===== src/rtl/mul_pkg.sv =====
// rtl/mul_pkg.sv - shared widths, iteration count and FSM state type for mul32_shift_add
package mul_pkg;
  localparam int WIDTH = 32;
  localparam int ITER  = 32;
  localparam int CNT_W = $clog2(ITER);
  localparam logic [CNT_W-1:0] CNT_LAST = CNT_W'(ITER - 1);

  typedef enum logic [1:0] {
    IDLE,
    RUN,
    DONE
  } mul_state_t;
endpackage


===== src/rtl/fulladder32.sv =====
// rtl/fulladder32.sv - 32-bit combinational adder stage with carry in/out
module fulladder32 (
  input  logic [31:0] A,
  input  logic [31:0] B,
  input  logic        Pin,
  output logic [31:0] S,
  output logic        Pout
);

  assign {Pout, S} = {1'b0, A} + {1'b0, B} + {32'b0, Pin};

endmodule


===== src/rtl/mul32_shift_add.sv =====
// rtl/mul32_shift_add.sv - sequential 32x32 unsigned shift-and-add multiplier, one iteration per clock
module mul32_shift_add #(
  parameter int WIDTH = mul_pkg::WIDTH
) (
  input  logic                 clk,
  input  logic                 rst_n,
  input  logic                 start,
  input  logic [WIDTH-1:0]     A,
  input  logic [WIDTH-1:0]     B,
  output logic                 busy,
  output logic                 done,
  output logic [2*WIDTH-1:0]   P
);
  import mul_pkg::*;

  mul_state_t           state_q;
  logic [WIDTH-1:0]     mcand_q;
  logic [WIDTH-1:0]     acc_hi_q;
  logic [WIDTH-1:0]     acc_lo_q;
  logic [CNT_W-1:0]     cnt_q;
  logic                 busy_q;
  logic                 done_q;
  logic [2*WIDTH-1:0]   p_q;

  logic [WIDTH-1:0]     add_b;
  logic [WIDTH-1:0]     sum;
  logic                 c;
  logic [WIDTH-1:0]     acc_hi_d;
  logic [WIDTH-1:0]     acc_lo_d;

  assign add_b = acc_lo_q[0] ? mcand_q : '0;

  fulladder32 u_add (
    .A    (acc_hi_q),
    .B    (add_b),
    .Pin  (1'b0),
    .S    (sum),
    .Pout (c)
  );

  // The adder carry becomes the new MSB, so the 65-bit partial sum never loses a bit.
  assign acc_hi_d = {c, sum[WIDTH-1:1]};
  assign acc_lo_d = {sum[0], acc_lo_q[WIDTH-1:1]};

  always_ff @(posedge clk or negedge rst_n) begin
    if (!rst_n) begin
      state_q  <= IDLE;
      mcand_q  <= '0;
      acc_hi_q <= '0;
      acc_lo_q <= '0;
      cnt_q    <= '0;
      busy_q   <= 1'b0;
      done_q   <= 1'b0;
      p_q      <= '0;
    end else begin
      done_q <= 1'b0;
      case (state_q)
        IDLE, DONE: begin
          if (start) begin
            mcand_q  <= A;
            acc_hi_q <= '0;
            acc_lo_q <= B;
            cnt_q    <= '0;
            busy_q   <= 1'b1;
            state_q  <= RUN;
          end else begin
            state_q  <= IDLE;
          end
        end
        RUN: begin
          acc_hi_q <= acc_hi_d;
          acc_lo_q <= acc_lo_d;
          cnt_q    <= cnt_q + CNT_W'(1);
          if (cnt_q == CNT_LAST) begin
            p_q     <= {acc_hi_d, acc_lo_d};
            busy_q  <= 1'b0;
            done_q  <= 1'b1;
            state_q <= DONE;
          end
        end
        default: begin
          busy_q  <= 1'b0;
          state_q <= IDLE;
        end
      endcase
    end
  end

  assign busy = busy_q;
  assign done = done_q;
  assign P    = p_q;

endmodule


===== config.mk =====
export PLATFORM = asap7
export DESIGN_NAME = mul32_shift_add
export DESIGN_NICKNAME = d
export VERILOG_FILES = /design/src/rtl/mul_pkg.sv /design/src/rtl/fulladder32.sv /design/src/rtl/mul32_shift_add.sv
export SDC_FILE = /design/constraint.sdc
export NUM_CORES = 1
export LEC_CHECK = 0
export ABC_AREA = 1
export BUFFER_PORTS_ARGS = -buffer_cell BUFx2_ASAP7_75t_R
export CORE_MARGIN = 1.5
export CORE_UTILIZATION = 58
export CORNER = WC
export DETAILED_ROUTE_END_ITERATION = 10
export GPL_ROUTABILITY_DRIVEN = 0
export PLACE_DENSITY = 0.82
export SLEW_MARGIN = 20
export SYNTH_ARGS = -nofsm -noshare
export SYNTH_HDL_FRONTEND = slang
export SYNTH_SLANG_ARGS = --single-unit

===== constraint.sdc =====
# times in ps, capacitances in fF
create_clock -name clk -period 654 [get_ports clk]
set_input_delay 130.8 -clock clk [delete_from_list [all_inputs] [get_ports clk]]
set_output_delay 130.8 -clock clk [all_outputs]
set_load 5 [all_outputs]

# ---- Word-level counts from Yosys, hierarchy flattened
# Cells that the tools add are included.
dict set report word_totals {
  ff_bits 169
  out_inout_bits 66
  elab_cells 37
}
dict set report classes {
  reduce_logical 7
  n_eq_ne 5
  mux 15
  n_addsub 2
}
# cell n
set ops {}
lappend ops {{one-hot mux 32 bit (2 select lines)} 2}
lappend ops {{two-way mux 32 bit} 3}
lappend ops {{adder 32 x 32 -> 33 bit} 1}
lappend ops {{one-hot mux 5 bit (2 select lines)} 1}
lappend ops {{AND reduction 2 bit} 4}
lappend ops {{adder 5 x 1 -> 5 bit (second input constant)} 1}
lappend ops {{equality test 5 bit (second input constant)} 1}
lappend ops {{two-way mux 1 bit} 5}
lappend ops {{two-way mux 5 bit} 1}
lappend ops {{inequality test 2 bit (second input constant)} 2}
lappend ops {{one-hot mux 2 bit (2 select lines)} 1}
lappend ops {{equality test 2 x 1 -> 1 bit (second input constant)} 1}
lappend ops {{equality test 2 bit (second input constant)} 1}
lappend ops {{logical NOT 2 bit} 1}
lappend ops {{two-way mux 2 bit} 1}
lappend ops {{one-hot mux 1 bit (2 select lines)} 1}
lappend ops {{nonzero test 2 bit} 1}
lappend ops {{OR reduction 2 bit} 1}

# ---- Logic depth before layout (Yosys ltp)
dict set report logic_depth {
  ltp_word 4
  depth_mapped 14
}

# ---- Hierarchy
# Synthesis repeated with hierarchy kept, for this count alone.
dict set report unflattened {
  cells_unflattened 1170
  hier_area_um2 162.071
}
# module cells_per_inst area_each_um2 n_inst seq_area_each_um2
set by_module_without_submodules {}
lappend by_module_without_submodules {mul32_shift_add 743 116.873 1 64.065}
lappend by_module_without_submodules {fulladder32 427 45.198 1 0.000}

# ---- Worst setup path before layout
# OpenSTA, ideal clock, no wires.
dict set report synth_timing {
  kind {register -> register}
  start {register acc_lo_q[0]}
  end {register p_q[45] (netlist: P[45])}
  period_less_slack_ps 546.4
  setup_time_ps 34.6
  path_buffers 2
  arrival_time_ps 511.8
  path_stages_with_launch 13
  path_slack_ps 107.6
  path_cell_list {DFFASRHQNx1 -> BUFx12f -> BUFx6f -> NOR2x1 -> INVx1 -> FAx1 -> NAND3x1 -> OAI21x1 -> AOI21x1 -> OAI21x1 -> XOR2x2 -> NAND2x1 -> OA21x2}
}
dict set report synth_via {
  elab_chain_len 2
}
# element line
set synth_lines {}
lappend synth_lines {{start, declared} mul32_shift_add.sv:19} ;# logic [WIDTH-1:0] acc_lo_q;
lappend synth_lines {{start signal, assigned} mul32_shift_add.sv:72} ;# acc_lo_q <= acc_lo_d;
lappend synth_lines {{two-way mux 32 bit} mul32_shift_add.sv:31} ;# assign add_b = acc_lo_q[0] ? mcand_q : '0;
lappend synth_lines {{adder 32 x 32 -> 33 bit} fulladder32.sv:10} ;# assign {Pout, S} = {1'b0, A} + {1'b0, B} + {32'b0, Pin};
lappend synth_lines {{end signal, assigned} mul32_shift_add.sv:75} ;# p_q <= {acc_hi_d, acc_lo_d};
lappend synth_lines {{end, declared} mul32_shift_add.sv:23} ;# logic [2*WIDTH-1:0] p_q;
# Every way passes these cells.
# A chain may end at the register's enable or synchronous reset.

# ---- Worst setup path in the final report
# Ends and elaborated chain as after synthesis.

==> results.md <==
- DR pass1 iterations: 4
- RSZ-0062 raised after global routing: no
- Compound-Gate Fraction of Synth Area: 0.226
- Xor/xnor share of the synthesized area: 0.0727
- Placed cell count: approximately 1700
- Die span in x: about 20 um
- Place WS: approximately 60 ps
- Clock transition at the registers of the reported paths: about 28 ps
- Status: completed
- Top FF cell, synth: DFFASRHQNx1
- Pin count of the biggest net entering global routing: 79
- Setup CP Type: reg -> reg
- ANT nets after route: 0
- # diodes: 0
- Post-cts repair resize count: 0
- Max-cap violations: 0
- Share of layout cells above drive strength 1: 0.213
- Worst reg2reg path depth: 11
- Worst Setup End Kind: flip-flop
- Post-layout total power: around 1.9 mW
- Largest family of logic cells by synthesized area: compound AO/OA/AOI/OAI gates
- Synth top area share: 0.387
- Fmax: between 1500 and 2000 MHz
- Slew Limit Fails: 0
- Detailed placement HPWL: 2.67 mm
- Commonest cells in the netlist: INVx1, DFFASRHQNx1, NOR2x1
- Clk pwr share: 0.105
- Fin util: 0.669
- Final hold violation count: 0
- Final WL: approximately 3.4 mm
- First-pass GRT wire length: around 5.4 mm
- Hold Path Class: in -> async
- Drt drc: 0
- Mapped Area: roughly 170 um^2
- Port Buffer Count: between 100 and 150
- Setup Viol. Count Final: 0
- DR vias: approximately 12000
- Finished Layout Cells: about 1700
- Post-synthesis adder-cell area fraction: 0.00123
- Internal power: ~990 uW
- Critical path fanouts, max: 14
- Cts hold-fix bufs: 0
- CTS Root Cell: BUFx4
- Top cells by area, synth: DFFASRHQNx1, NOR2x1, XOR2x2
- Num CTS Buffers: 17
- CTS tree: done
- TritonCTS Sinks: approximately 170
- Leakage: around 1800 nW
- Leading area contributor after synthesis: DFFASRHQNx1
- # IOs: 133
- WP data arrival: around 700 ps
- Maximum root-to-sink buffer count: 2
- Data required time of the critical path: about 750 ps
- GRT overflow: 0
- Yosys Warn Count: 1
- Worst Skew: ~9.4 ps
- Vias in the first global route: around 11000
- GR Util All Layers: 0.107
- CTS H-tree lvls: 4
- Syn_area_per_cell: 0.131 um^2
- Setup Fix Bufs, Post-CTS: 0
- Seq/Total Area, Yosys: 0.387
- Initial drt markers: between 300 and 400
- Site row count: slightly above 60
- Worst skew pair latency: ~130 ps
- Most common cell in the netlist: INVx1
- Peak supply drop: just over 4 mV
- Period utilisation layout: 0.922
- Via-to-Cell Ratio: 6.88
- WL per Instance: 2.04 um
- Die Ht: roughly 20 um
- Synth Register Bits: 169
- CP Launch Type: flip-flop
- Slew headroom: 0.269
- Post-synthesis simple-gate area fraction: 0.221
- Core area: 282 um^2
- Nets: about 1600
- Sw Pwr: a little under 900 uW
- Reg2reg setup slack: slightly above 50 ps
- Setup TNS: 0 ps
- Post-synth cell types: 29
- Sequential share of power: 0.258
- Area growth syn-to-layout: 13.9%
- Sw frac: 0.470
- Comb pwr share: 0.637
- Tightest Pin Transition: ~230 ps
- Cell Pwr Density: a little under 10000 nW/um^2
- Final Critical Period: around 600 ps
- Synth Instances: around 1300
- Async S/R FF share, synth: 1.00
- Final setup margin: between 50 and 60 ps
- Initial Utilization: 0.587
- Die Area: approximately 400 um^2
final timing paths:
path | start | endpoint
setup / recovery | acc_lo_q[0]$_DFFE_PN0P_ | P[45]$_DFFE_PN0P_
hold / removal | rst_n | P[23]$_DFFE_PN0P_
setup reg to reg | acc_lo_q[0]$_DFFE_PN0P_ | P[45]$_DFFE_PN0P_
hold reg to reg | acc_hi_q[13]$_DFFE_PN0P_ | acc_hi_q[13]$_DFFE_PN0P_
max in group asynchronous | rst_n | mcand_q[3]$_DFFE_PN0P_
min in group clk | A[5] | mcand_q[5]$_DFFE_PN0P_
power groups by stage:
stage                     clock, mW  combinational [mW]  sequential, mW
after floorplan                   0                1.05           0.473
after global placement            0                1.17           0.484
after detailed placement          0                1.18           0.486
after CTS                     0.196                1.19           0.482
after global routing          0.203                1.24           0.488
final                         0.195                1.19           0.481
worst max-delay path, cell delays in order (launching register included):
cell and delay [ps]:
DFFASRHQNx1 107, BUFx5 70, NOR2x1 31, INVx1 26, FAx1 66, NAND3x1 29
OAI21x1 37, AOI21x1 40, OAI21x1 47, XOR2x2 56, NAND2x1 19, OA21x2 37
through the flow:
step                      cell area [um^2]  hold WS, ps
after floorplan                        173         90.2
after global routing                   189         9.74
after global placement                 184         93.4
after CTS                              189         19.8
final                                  189         13.5
after detailed placement               184         95.4
final cells by class:
| type | instances | area, um^2 |
|---|---|---|
| flip-flops and latches | 169 | 64.1 |
| well taps | 124 | 3.62 |
| repair buffers | 157 | 12.1 |
| multi-input cells | 805 | 86.3 |
| clock buffers | 19 | 3.65 |
| clock inverters | 11 | 1.31 |
| inverters | 231 | 10.2 |
| tie cells | 169 | 7.39 |
| fillers | 1570 | 93.4 |
cells by family (layout without fill, tap and decap cells):
group | count (synthesis) | after routing
other cells | 1 | 169
buf+inv | 289 | 418
compound gates | 347 | 347
simple gates | 382 | 382
xor+xnor | 75 | 75
flops | 169 | 169
fa+ha+maj | 1 | 1
registers in the layout, indices dropped and copies added (netlist names):
register,flops
mcand_q,32
P,64
busy,1
cnt_q,5
state_q,2
done,1
acc_hi_q,32
acc_lo_q,32
placed cells by master, fill, tap and decap left out, drive strengths merged:
master     netlist  routed
OAI21           91      91
AND2            13      13
AOI21           73      73
NOR3            12      12
INV            231     241
OA21            17      17
XNOR2            1       1
AND3            38      38
NAND2          122     122
OAI22           10      10
AOI211           1       1
NOR2           188     188
TIEHI            1     169
OR3              2       2
CKINVDC          0       1
AO32            10      10
AO221           18      18
BUF             58     176
XOR2            74      74
DFFASRHQN      169     169
AO21           127     127
FA               1       1
NAND3            7       7
routing by layer:
layer / vias up / wire length, um / part of all wire / GRT usage
M1: 4383 / - / - / -
M4: 133 / 398 / 0.12 / 0.0259
M3: 767 / 1640 / 0.48 / 0.212
M6: 0 / 2 / 0.00058 / 0
M5: 4 / 156 / 0.045 / 0.0318
M7: - / 0 / 0 / 0
M2: 6308 / 1240 / 0.36 / 0.253
(Power assumes the default switching activity.)
